## config.mk

```make
export PLATFORM = ihp-sg13g2
export DESIGN_NAME = data_memory_arbiter
export DESIGN_NICKNAME = d
export VERILOG_FILES = /design/src/rtl/data_memory_arbiter.sv
export SDC_FILE = /design/constraint.sdc
export NUM_CORES = 1
export LEC_CHECK = 0
export BUFFER_PORTS_ARGS = -buffer_cell sg13g2_buf_2
export CORE_MARGIN = 20
export CORE_UTILIZATION = 51
export CTS_CLUSTER_DIAMETER = 40
export DETAILED_ROUTE_END_ITERATION = 10
export PLACE_DENSITY = 0.91
export SYNTH_ARGS = -nofsm -noshare
export SYNTH_HDL_FRONTEND = slang
export SYNTH_SLANG_ARGS = --single-unit
```

## constraint.sdc

```tcl
create_clock -name clk -period 2.21 [get_ports clk]
set_input_delay 0.442 -clock clk [delete_from_list [all_inputs] [get_ports clk]]
set_output_delay 0.442 -clock clk [all_outputs]
set_load 0.02 [all_outputs]
```

## src/rtl/data_memory_arbiter.sv

```systemverilog
`default_nettype none
// ============================================================================
//  Module   : data_memory_arbiter
//  Purpose  : Two-port round-robin arbiter in front of a single-port data
//             memory (combinational read, posedge write). Each access takes
//             one ACCESS cycle followed by one DONE cycle that pulses the
//             owner's ack together with its registered read data.
//  Revision : 1.0 - initial release
// ============================================================================
module data_memory_arbiter #(
    parameter int DATA_WIDTH = 32,
    parameter int ADDR_WIDTH = 8
) (
    input  logic                  clk,
    input  logic                  reset,
    // port 0: processor load/store path
    input  logic                  req0,
    input  logic                  we0,
    input  logic [ADDR_WIDTH-1:0] addr0,
    input  logic [DATA_WIDTH-1:0] wdata0,
    output logic [DATA_WIDTH-1:0] rdata0,
    output logic                  ack0,
    // port 1: debug/loader path
    input  logic                  req1,
    input  logic                  we1,
    input  logic [ADDR_WIDTH-1:0] addr1,
    input  logic [DATA_WIDTH-1:0] wdata1,
    output logic [DATA_WIDTH-1:0] rdata1,
    output logic                  ack1,
    // memory side
    output logic [ADDR_WIDTH-1:0] mem_addr,
    output logic [DATA_WIDTH-1:0] mem_wdata,
    output logic                  mem_write,
    output logic                  mem_read,
    input  logic [DATA_WIDTH-1:0] mem_rdata,
    output logic                  busy
);

    localparam logic [1:0] S_IDLE   = 2'd0;
    localparam logic [1:0] S_ACCESS = 2'd1;
    localparam logic [1:0] S_DONE   = 2'd2;

    logic [1:0]            r_state;
    logic [1:0]            w_next_state;
    logic                  r_owner;
    logic                  w_next_owner;
    logic                  r_last;
    logic [DATA_WIDTH-1:0] r_rdata0;
    logic [DATA_WIDTH-1:0] r_rdata1;
    logic                  r_ack0;
    logic                  r_ack1;

    // Owner-selected request fields; the arbiter never alters address/data.
    logic                  w_own_we;
    logic [ADDR_WIDTH-1:0] w_own_addr;
    logic [DATA_WIDTH-1:0] w_own_wdata;
    logic                  w_own_req;
    logic                  w_other_req;

    assign w_own_we    = r_owner ? we1    : we0;
    assign w_own_addr  = r_owner ? addr1  : addr0;
    assign w_own_wdata = r_owner ? wdata1 : wdata0;
    assign w_own_req   = r_owner ? req1   : req0;
    assign w_other_req = r_owner ? req0   : req1;

    // State register: current state and the port that owns the memory.
    always_ff @(posedge clk) begin
        if (!reset) begin
            r_state <= S_IDLE;
            r_owner <= 1'b0;
        end else begin
            r_state <= w_next_state;
            r_owner <= w_next_owner;
        end
    end

    // Next-state logic: round-robin grant in IDLE, back-to-back hand-off in DONE.
    always_comb begin
        w_next_state = r_state;
        w_next_owner = r_owner;
        case (r_state)
            S_IDLE: begin
                if (req0 || req1) begin
                    w_next_state = S_ACCESS;
                    // On contention the port that did not go last wins.
                    w_next_owner = (req0 && req1) ? ~r_last : req1;
                end
            end
            S_ACCESS: begin
                w_next_state = S_DONE;
            end
            S_DONE: begin
                if (w_other_req) begin
                    w_next_state = S_ACCESS;
                    w_next_owner = ~r_owner;
                end else if (w_own_req) begin
                    w_next_state = S_ACCESS;
                end else begin
                    w_next_state = S_IDLE;
                end
            end
            default: begin
                w_next_state = S_IDLE;
                w_next_owner = 1'b0;
            end
        endcase
    end

    // Access bookkeeping: fairness history, read-data capture and ack pulse.
    always_ff @(posedge clk) begin
        if (!reset) begin
            r_last   <= 1'b1;
            r_rdata0 <= '0;
            r_rdata1 <= '0;
            r_ack0   <= 1'b0;
            r_ack1   <= 1'b0;
        end else begin
            // ACCESS always moves to DONE, so the ack lands exactly in DONE.
            r_ack0 <= (r_state == S_ACCESS) && !r_owner;
            r_ack1 <= (r_state == S_ACCESS) &&  r_owner;
            if (r_state == S_ACCESS) begin
                r_last <= r_owner;
                if (!w_own_we) begin
                    if (r_owner) begin
                        r_rdata1 <= mem_rdata;
                    end else begin
                        r_rdata0 <= mem_rdata;
                    end
                end
            end
        end
    end

    // Output logic: memory pins are only driven during ACCESS.
    always_comb begin
        mem_addr  = '0;
        mem_wdata = '0;
        mem_write = 1'b0;
        mem_read  = 1'b0;
        if (r_state == S_ACCESS) begin
            mem_addr  = w_own_addr;
            mem_wdata = w_own_wdata;
            // Gating with reset keeps a write from committing on a reset edge.
            mem_write = w_own_we & reset;
            mem_read  = ~w_own_we;
        end
    end

    assign busy   = (r_state == S_ACCESS) || (r_state == S_DONE);
    assign ack0   = r_ack0;
    assign ack1   = r_ack1;
    assign rdata0 = r_rdata0;
    assign rdata1 = r_rdata1;

endmodule
`default_nettype wire

```

==> results of run 1 <==
==> layout make-up <==
| type | count | area, µm² | share of cell area, % |
|---|---|---|---|
| Timing Repair Buffer | 265 | 2340 | 23.3 |
| Inverter | 42 | 229 | 2.28 |
| Clock inverter | 10 | 54.4 | 0.543 |
| Tie cell | 70 | 508 | 5.07 |
| Multi-Input combinational cell | 265 | 3080 | 30.7 |
| Sequential cell | 70 | 3430 | 34.2 |
| Clock buffer | 17 | 392 | 3.91 |
==> stage by stage <==
step / util [%] / hold WS [ns] / worst slack (ns)
floorplan: - / 0.292 / 0.917
global placement: 71.5 / 0.310 / 0.693
detailed placement: 71.5 / 0.314 / 0.674
CTS: 74.9 / 0.325 / 0.325
global route: 74.9 / 0.349 / 0.194
finish: 74.9 / 0.325 / 0.345
==> sequential cells by signal, summed over array words and instances, names as in the netlist <==
signal and cells:
rdata0 32, rdata1 32, r_state 2, ack0 1, ack1 1, r_last 1, r_owner 1
==> logic make-up (layout without fill, tap and decap cells) <==
| kind of cell | after synthesis | after routing | synth area share, % |
|---|---|---|---|
| buffers and inverters | 72 | 334 | 8.79 |
| flip-flops | 70 | 70 | 48.0 |
| AND/OR/NAND/NOR | 156 | 156 | 18.9 |
| AO/OA/AOI/OAI | 44 | 44 | 7.75 |
| other | 1 | 70 | 0.102 |
| XOR/XNOR | 1 | 1 | 0.203 |
| multiplexers | 64 | 64 | 16.3 |
==> power breakdown <==
group	switching, mW	total, mW	internal, mW
combinational	0.193	0.373	0.180
sequential	0.0134	1.77	1.76
clock	0.353	0.910	0.558
total	0.559	3.06	2.50
==> cell usage in the layout, fill, tap and decap left out <==
master / n
buf_2: 227
and2_1: 97
dfrbpq_1: 70
tiehi: 70
mux2_1: 64
inv_1: 52
nor2_1: 44
a21o_1: 41
buf_1: 38
buf_8: 16
nand2b_1: 4
nor2_2: 2
nand2_1: 2
nand2b_2: 1
nand3b_1: 1
xor2_1: 1
or3_1: 1
or2_1: 1
nor2b_1: 1
a21oi_1: 1
o21ai_1: 1
a221oi_1: 1
nand3_1: 1
nor3_1: 1
buf_4: 1
==> Yosys cell counts, types with 2 or more instances <==
master    count  area share (%)
inv_1        42             3.2
buf_2         7            0.89
buf_1        11             1.1
dfrbpq_1     70              48
buf_8         9             3.0
and2_1       97              12
mux2_1       64              16
a21o_1       41             7.3
nand2_1       2            0.20
nand2b_1      4            0.51
nor2_2        2            0.30
buf_4         3            0.61
nor2_1       44             4.5
==> metal layers <==
metal | vias up | track usage (%) | share of wire [%]
Metal1 | 1932 | - | -
Metal2 | 1466 | 23.3 | 50
Metal3 | 36 | 17.6 | 49
Metal4 | 0 | 0 | 1.0
Metal5 | - | 0 | 0
==> critical path, cell delays in order, from the launching register on <==
cell	delay (ns)
dfrbpq_1	0.26
nand3b_1	0.24
buf_1	0.17
buf_1	0.15
nor2_1	0.08
a21o_1	0.09
buf_2	0.10
==> how the worst min path moves through the flow <==
stage	cells past startpoint	slack (ns)	endpoint	start
final	2	0.32	r_last	r_last
after global placement	2	0.31	r_last	r_last
after floorplan	2	0.29	r_last	r_last
after global routing	3	0.35	r_owner	req1
after detailed placement	2	0.31	r_last	r_last
after CTS	2	0.32	r_last	r_last
==> metrics.md, run 1 <==
| Metric | Value |
|---|---|
| Clock tree root buffer cell | `buf_4` |
| Largest net degree at the start of global routing | `17` |
| CTS Hold Bufs | `0` |
| Via count | `3434` |
| Metal3 wire len | `9160 µm` |
| Initial antenna violation count | `0` |
| Tmin final | `1.86 ns` |
| Share of cells above drive strength 1 | `33.4%` |
| Synth Register Bits | `70` |
| Sequential element share of the synthesized area | `48.0%` |
| FILL cells | `580` |
| Arrival @ worst endpoint | `1.42 ns` |
| Post-Layout Cell Count | `739` |
| Top_reg_cell synth | `dfrbpq_1` |
| Initial core utilization | `53.3%` |
| Number of library cell types mapped by synthesis | `25` |
| Power Density | `305 nW/µm²` |
| Core area | `13400 µm²` |
| Area after DPL | `9580 µm²` |
| Detail Placement HPWL | `15800 µm` |
| CP startpoint | `r_state[0]` |
| Unrepaired setup endpoints after global routing | `no` |
| Worst-Skew Late Latency | `0.32 ns` |
| Die area | `25100 µm²` |
| Row count | `30` |
| Syn_area_per_cell | `17.5 µm²` |
| Die height | `158 µm` |
| Actual slew at the worst max-slew pin | `0.242 ns` |
| Total Power | `3.06 mW` |
| Metal2 wire length | `9280 µm` |
| Tap Count | `0` |
| Post-CTS Setup Bufs | `0` |
| Number of antenna-violating nets in the routed design | `0` |
| Synth Instances | `408` |
| Clk pin slew, worst setup/hold paths | `0.03 ns` |
| Relative slew slack | `90.4%` |
| Metal4 routed WL | `187 µm` |
| # nets final | `849` |
| Setup crit end | `mem_addr[5]` |
| First-pass GRT wire length | `27500 µm` |
| I/O Buffers | `226` |
| Die span in x | `158 µm` |
| Slew Limit Fails | `0` |
| Synthesis warning total | `1` |
| Final instance area | `10000 µm²` |
| FF-to-FF path depth | `5` |
| Setup CP Type | `register to primary output` |
| GRT Residual Overflow | `0` |
| GRT Overall Usage | `10.1%` |
| CTS tree | `built` |
| 1st-pass router iterations | `4` |
| Post-CTS Resized | `0` |
| Number of global-route vias before repair | `3807` |
| DRC Markers | `0` |
| Reg2reg end | `rdata1[16]` |
| H-tree Lvls | `4` |
| Area growth, synth to finish | `40.4%` |
| Final setup fails | `0` |
| Routed WL | `18600 µm` |
| FF-to-FF Start | `r_state[0]` |
| First DRT Iteration DRCs | `162` |
| Vias/cell | `4.65` |
| Gp weighted congestion | `0.670` |
| Lkg Pwr | `288 nW` |
| Run status | `finished, violations left` |
| Crit path capture type | `primary output` |
| R2R Setup Slk | `0.74 ns` |
| Clock Tree Buf Depth | `2` |
| # diodes | `0` |
| Critical Path Source Type | `register` |
| Post-Syn Area | `7140 µm²` |
| Tcrit/Tclk final | `84.4%` |
| Failing checks | `fanout limit` |
| Req. time, crit path | `1.77 ns` |
| Fmax | `0.536 GHz` |
| Clock Skews | `0.00249 ns` |
| Drt wl/cell | `25.2 µm` |
| Max-fanout violation count | `1` |
| Worst vdd ir | `4750 µV` |
| I/O pin total | `227` |
| Dpl cells | `712` |
| Total CTS buffers | `17` |
| Hold Vio Cnt, Final | `0` |
| CP Max Fanout | `7` |
| Final setup TNS | `0 ns` |
| Clk sinks | `70` |
| Max_cap viols | `0` |
| Worst min path class | `register to register` |
Note: power is estimated with default switching activity, not from simulation.
==> inputs of run 2 (changes only) <==
--- a/config.mk
+++ b/config.mk
@@ -5,12 +5,13 @@
 export SDC_FILE = /design/constraint.sdc
 export NUM_CORES = 1
 export LEC_CHECK = 0
+export ABC_AREA = 1
 export BUFFER_PORTS_ARGS = -buffer_cell sg13g2_buf_2
 export CORE_MARGIN = 20
-export CORE_UTILIZATION = 51
+export CORE_UTILIZATION = 41
 export CTS_CLUSTER_DIAMETER = 40
 export DETAILED_ROUTE_END_ITERATION = 10
-export PLACE_DENSITY = 0.91
+export PLACE_DENSITY = 0.81
 export SYNTH_ARGS = -nofsm -noshare
 export SYNTH_HDL_FRONTEND = slang
 export SYNTH_SLANG_ARGS = --single-unit
==> constraint.sdc (replaced) <==
create_clock -name clk -period 1.5 [get_ports clk]
set_input_delay 0.3 -clock clk [delete_from_list [all_inputs] [get_ports clk]]
set_output_delay 0.3 -clock clk [all_outputs]
set_load 0.02 [all_outputs]
==> run 2 against run 1 <==
  * Sequential share of layout area hardly changed
  * Synthesized area decreased by 11%
  * Synthesized cell count rose by 12%
  * The run ends with fanout limit, setup timing unresolved
  * Worst setup slack got worse by 0.37 ns
  * Cell area up 0.13%
  * Clock skew up 0.0019 ns
  * Largest power group unchanged
  * Critical endpoint is now mem_wdata[22]
  * Highest routed layer unchanged
==> metrics.md, run 2 <==
| Metric | Value |
|---|---|
| Run status | `finished, violations left` |
| Failing checks | `fanout limit, setup timing` |
| Tmin final | `1.53 ns` |
| Die height | `165 µm` |
| CP peak stage delay | `0.21 ns` |
| H-tree Lvls | `4` |
| Number of library cell types mapped by synthesis | `16` |
| Synth Instances | `458` |
| Lkg Pwr | `395 nW` |
| Synth Register Bits | `70` |
| Crit path capture type | `primary output` |
| GRT Residual Overflow | `0` |
| Unrepaired setup endpoints after global routing | `yes` |
| Crit-path cells | `nand2_2 -> nor2_2 -> buf_8 -> buf_8 -> nand2_1 -> o21ai_1 -> buf_2` |
| I/O Buffers | `226` |
| Total CTS buffers | `17` |
| Critical path's slowest cell | `dfrbpq_2` |
| Die area | `27100 µm²` |
| Detail Placement HPWL | `15700 µm` |
| Vias/cell | `4.81` |
| # nets final | `920` |
| Worst-Skew Late Latency | `0.33 ns` |
| Sequential element share of the synthesized area | `53.7%` |
| Core area | `15000 µm²` |
| GRT Overall Usage | `9.13%` |
| Synthesis warning total | `1` |
| Most numerous cell in the Yosys netlist | `inv_1` |
| Clock Tree Buf Depth | `2` |
| Power Density | `467 nW/µm²` |
| Largest net degree at the start of global routing | `17` |
| Worst min path class | `primary input to register` |
| Yosys top cell area share | `53.7%` |
| Routed WL | `18600 µm` |
| Die span in x | `165 µm` |
| Critical path's top delay family | `buffers and inverters` |
| DP Worst Slack | `0.137 ns` |
| Max-fanout violation count | `1` |
| Req. time, crit path | `1.20 ns` |
| I/O pin total | `227` |
| Top_reg_cell synth | `dfrbpq_1` |
| # diodes | `0` |
| Clk pin slew, worst setup/hold paths | `0.03 ns` |
| Area growth, synth to finish | `57.3%` |
| PnR worst setup slack | `-0.0295 ns` |
| Buf+Inv Stages, Crit Path | `3` |
| CTS Hold Bufs | `0` |
| Fmax | `0.654 GHz` |
| Initial antenna violation count | `0` |
| Hold Vio Cnt, Final | `0` |
| DRC Markers | `0` |
| Total Power | `4.69 mW` |
| Max_cap viols | `0` |
| Arrival @ worst endpoint | `1.23 ns` |
| Clock tree root buffer cell | `buf_4` |
| Worst vdd ir | `8380 µV` |
| Synth cell count leaders | `inv_1, o21ai_1, dfrbpq_1, a21oi_1, nand2_1` |
| Number of antenna-violating nets in the routed design | `0` |
| Clock Skews | `0.00441 ns` |
| Most frequent cells in the layout | `buf_2, inv_1, o21ai_1, tiehi, dfrbpq_1` |
| Via count | `3900` |
| Row count | `32` |
| Gp weighted congestion | `0.655` |
| Commonest non-fill, non-tap cell in the layout | `buf_2` |
| 1st-pass router iterations | `4` |
| Actual slew at the worst max-slew pin | `0.187 ns` |
| Final setup fails | `27` |
| Synth top area cells | `dfrbpq_1, o21ai_1, inv_1` |
| Critical path's most frequent cell | `buf_8` |
| Initial core utilization | `42.4%` |
| Clk sinks | `70` |
| Critical Path Source Type | `register` |
| First-pass GRT wire length | `27100 µm` |
| Number of global-route vias before repair | `4016` |
| Tcrit/Tclk final | `102%` |
| Tap Count | `0` |
| Share of cells above drive strength 1 | `37.3%` |
| CTS tree | `built` |
| Setup CP Type | `register to primary output` |
| Syn_area_per_cell | `13.9 µm²` |
| Post-Syn Area | `6380 µm²` |
| CP Max Fanout | `6` |
| Relative slew slack | `92.5%` |
| Largest area contributor in the netlist | `dfrbpq_1` |
| Slew Limit Fails | `0` |
| First DRT Iteration DRCs | `150` |
| Drt wl/cell | `23.0 µm` |
## run 2: changes by cell type after synthesis, sizes merged, moves of 40 or more
cell / delta
nand2: +53
inv: +72
a21o: -40
a21oi: +65
o21ai: +104
and2: -97
mux2: -64
## run 2: tightest hold or removal path: stages
cell	delay, ns
buf_2	0.06
o21ai_1	0.09
a21oi_1	0.03
## run 2: cell type report
cell class	count	area, µm²
multi-input combinational	244	2210
clock buffer	17	392
fill	716	5000
clock inverter	10	54.4
inverter	114	630
tie	70	508
sequential	70	3430
timing repair buffer	285	2810
## run 2: stage by stage
stage          hold WS [ns]  cells  cell area (µm²)  setup TNS [ns]  utilization (%)
4_1_cts               0.170    810             9870         -0.0159             65.6
5_1_grt               0.159    810            10000           -3.49             66.7
3_5_place_dp          0.278    778             9160               0             60.9
2_1_floorplan         0.293    527             6880               0                -
3_3_place_gp          0.274    778             9160               0             60.9
6_report              0.182    810            10000          -0.320             66.7
## run 2: what timing repair did
item / CTS / global route
setup buffers: 5 / 0
pin swaps: 2 / 2
endpoints found under the setup margin: 41 / 42
gates cloned: 0 / 0
resized for setup: 41 / 26
## run 2: metal layers
layer   GRT usage (%)  wire [µm]  up-vias
Metal5              0          0        -
Metal4              0        436        0
Metal3           16.3       9190       87
Metal2           20.7       8960     1700
Metal1              -          -     2113
## run 2: cells by family after synthesis
| kind of cell | count (synthesis) | synth area share, % |
|---|---|---|
| flip-flops | 70 | 53.7 |
| AND/OR/NAND/NOR | 72 | 8.42 |
| AO/OA/AOI/OAI | 172 | 24.5 |
| other | 1 | 0.114 |
| buffers and inverters | 143 | 13.2 |
## run 2: worst paths after layout
path	from	to	slack, ns	cells past startpoint
worst max-delay path	r_state[0]	mem_wdata[22]	-0.03	7
worst min register to register	rdata1[11]	rdata1[11]	0.28	2
worst max register to register	r_state[0]	rdata0[12]	0.34	7
worst min-delay path	mem_rdata[26]	rdata0[26]	0.18	3
## run 2: where the power goes
group	internal [mW]	switching [mW]
combinational	0.308	0.383
clock	0.822	0.512
sequential	2.64	0.0298
==> inputs of run 3 (changes only) <==
--- a/config.mk
+++ b/config.mk
@@ -7,6 +7,7 @@
 export LEC_CHECK = 0
 export ABC_AREA = 1
 export BUFFER_PORTS_ARGS = -buffer_cell sg13g2_buf_2
+export CORE_ASPECT_RATIO = 1.25
 export CORE_MARGIN = 20
 export CORE_UTILIZATION = 41
 export CTS_CLUSTER_DIAMETER = 40
==> run 3 against run 2 <==
  * The flow still finishes with violations (fanout limit, setup timing)
  * Critical path depth up 1
  * Non-clock buffer count grew 14
  * Clock power about the same
  * Sequential power hardly changed
  * Sequential share of layout area shrank 0.14 points
  * Die area up 0.23%
==> metrics.md, run 3 (synthesized netlist as in run 2, its figures left out) <==
| Metric | Value |
|---|---|
| 1st-pass router iterations | `4` |
| Arrival @ worst endpoint | `1.24 ns` |
| I/O pin total | `227` |
| Reg2reg end | `rdata1[29]` |
| Final setup fails | `11` |
| First-pass GRT wire length | `27900 µm` |
| Gp weighted congestion | `0.656` |
| DP Worst Slack | `0.147 ns` |
| Die area | `27200 µm²` |
| I/O Buffers | `226` |
| Max-fanout violation count | `1` |
| CTS tree | `built` |
| Worst vdd ir | `5530 µV` |
| Area after DPL | `9170 µm²` |
| # diodes | `0` |
| Commonest non-fill, non-tap cell in the layout | `buf_2` |
| Actual slew at the worst max-slew pin | `0.197 ns` |
| Failing checks | `fanout limit, setup timing` |
| Initial core utilization | `42.1%` |
| Core area | `15200 µm²` |
| Clk sinks | `70` |
| Lkg Pwr | `386 nW` |
| Drt wl/cell | `23.4 µm` |
| GRT Overall Usage | `9.39%` |
| Final setup TNS | `-0.113 ns` |
| DRC Markers | `0` |
| Number of antenna-violating nets in the routed design | `0` |
| # nets final | `934` |
| Clock Skews | `0.00722 ns` |
| Fmax | `0.650 GHz` |
| Clock Tree Buf Depth | `2` |
| Req. time, crit path | `1.20 ns` |
| Detail Placement HPWL | `16000 µm` |
| CP Max Fanout | `6` |
| R2R Setup Slk | `0.28 ns` |
| Setup CP Type | `register to primary output` |
| Hold Vio Cnt, Final | `0` |
| Power Density | `466 nW/µm²` |
| Routed WL | `19300 µm` |
| Row count | `36` |
| Unrepaired setup endpoints after global routing | `yes` |
| Final instance area | `10100 µm²` |
| FF-to-FF Start | `r_state[1]` |
| First DRT Iteration DRCs | `292` |
| Via count | `4102` |
| Most frequent cells in the layout | `buf_2, inv_1, o21ai_1, tiehi, dfrbpq_1` |
| Worst hold path startpoint | `mem_rdata[26]` |
| Crit path capture type | `primary output` |
| Clk pin slew, worst setup/hold paths | `0.04 ns` |
| FF-to-FF path depth | `9` |
| Tap Count | `0` |
| Hold endpoint | `rdata1[26]` |
| Tcrit/Tclk final | `103%` |
| Sequential Area | `3430 µm²` |
| Share of cells above drive strength 1 | `36.2%` |
| Multi-input gate area | `2200 µm²` |
| Max_cap viols | `0` |
| Clock tree root buffer cell | `buf_4` |
| Total CTS buffers | `17` |
| Largest net degree at the start of global routing | `17` |
| Area growth, synth to finish | `57.9%` |
| Worst-Skew Late Latency | `0.34 ns` |
| GRT Residual Overflow | `0` |
| Initial antenna violation count | `0` |
| PnR worst setup slack | `-0.0376 ns` |
| Die span in x | `152 µm` |
| Number of global-route vias before repair | `4038` |
| Vias/cell | `4.98` |
| FILL cells | `774` |
| Slew Limit Fails | `0` |
| Critical Path Source Type | `register` |
| WHS Path Cells | `3` |
| CTS Hold Bufs | `0` |
| Tmin final | `1.54 ns` |
| H-tree Lvls | `4` |
| Relative slew slack | `92.1%` |
| Die height | `179 µm` |
| Worst min path class | `primary input to register` |
| Run status | `finished, violations left` |
==> run 3: cell count changes in the layout (fill, tap and decap cells not counted), moves of 2 or more <==
| cell | previous run | this run |
|---|---|---|
| nand2_2 | 27 | 22 |
| buf_8 | 27 | 29 |
| buf_16 | 3 | 1 |
| buf_1 | 37 | 51 |
| nand2_1 | 28 | 33 |
==> run 3: cell type report <==
cell class	instances	share of cell area, %
tie cells	70	5.04
flip-flops and latches	70	34.1
repair buffers	299	28.4
multi-input cells	244	21.8
clock inverters	10	0.540
clock buffers	17	3.89
inverters	114	6.28
==> run 3: how the worst max path moves through the flow <==
stage	startpoint	endpoint	slack, ns	cells past startpoint
detailed placement	r_state[0]	rdata0[27]	0.15	8
CTS	r_state[1]	mem_wdata[16]	0.003	8
finish	r_state[1]	mem_wdata[25]	-0.04	8
global placement	r_state[0]	rdata0[0]	0.18	8
global route	r_state[1]	mem_wdata[25]	-0.14	8
floorplan	r_state[0]	mem_addr[0]	0.38	5
==> run 3: metal layers <==
metal   vias to the layer above  GRT usage (%)  wire [µm]  part of all wire (%)
Metal2                     1814           23.9       9830                    51
Metal3                      144           14.9       8760                    45
Metal5                        -              0          0                     0
Metal1                     2144              -          -                     -
Metal4                        0         0.0874        677                   3.5
==> run 3: worst max-delay path: stages (launching register included) <==
cell and delay [ns]:
dfrbpq_2 0.19, inv_4 0.03, nand2_2 0.08, nor2_2 0.13, buf_2 0.14, buf_8 0.09, nand2_2 0.05, o21ai_1 0.05
buf_2 0.14
==> run 3: per-stage QoR <==
stage                     hold WS (ns)  power, mW  util, %  std cells
final                            0.173       4.70     66.5        824
after global routing             0.150       4.86     66.5        824
after CTS                        0.157       4.69     65.2        817
after detailed placement         0.278       3.29     60.5        780
after global placement           0.274       3.27     60.5        780
after floorplan                  0.293       2.97        -        527
==> run 3: where the power goes <==
group	switching, mW	internal, mW
Combinational	0.386	0.296
Sequential	0.0300	2.64
Clock	0.524	0.824
Total	0.940	3.76
==> run 3: repair_timing <==
| action | in CTS | in global routing |
|---|---|---|
| pin swaps | 7 | 9 |
| setup buffers | 10 | 8 |
| resized for setup | 33 | 30 |
| endpoints found under the setup margin | 42 | 42 |
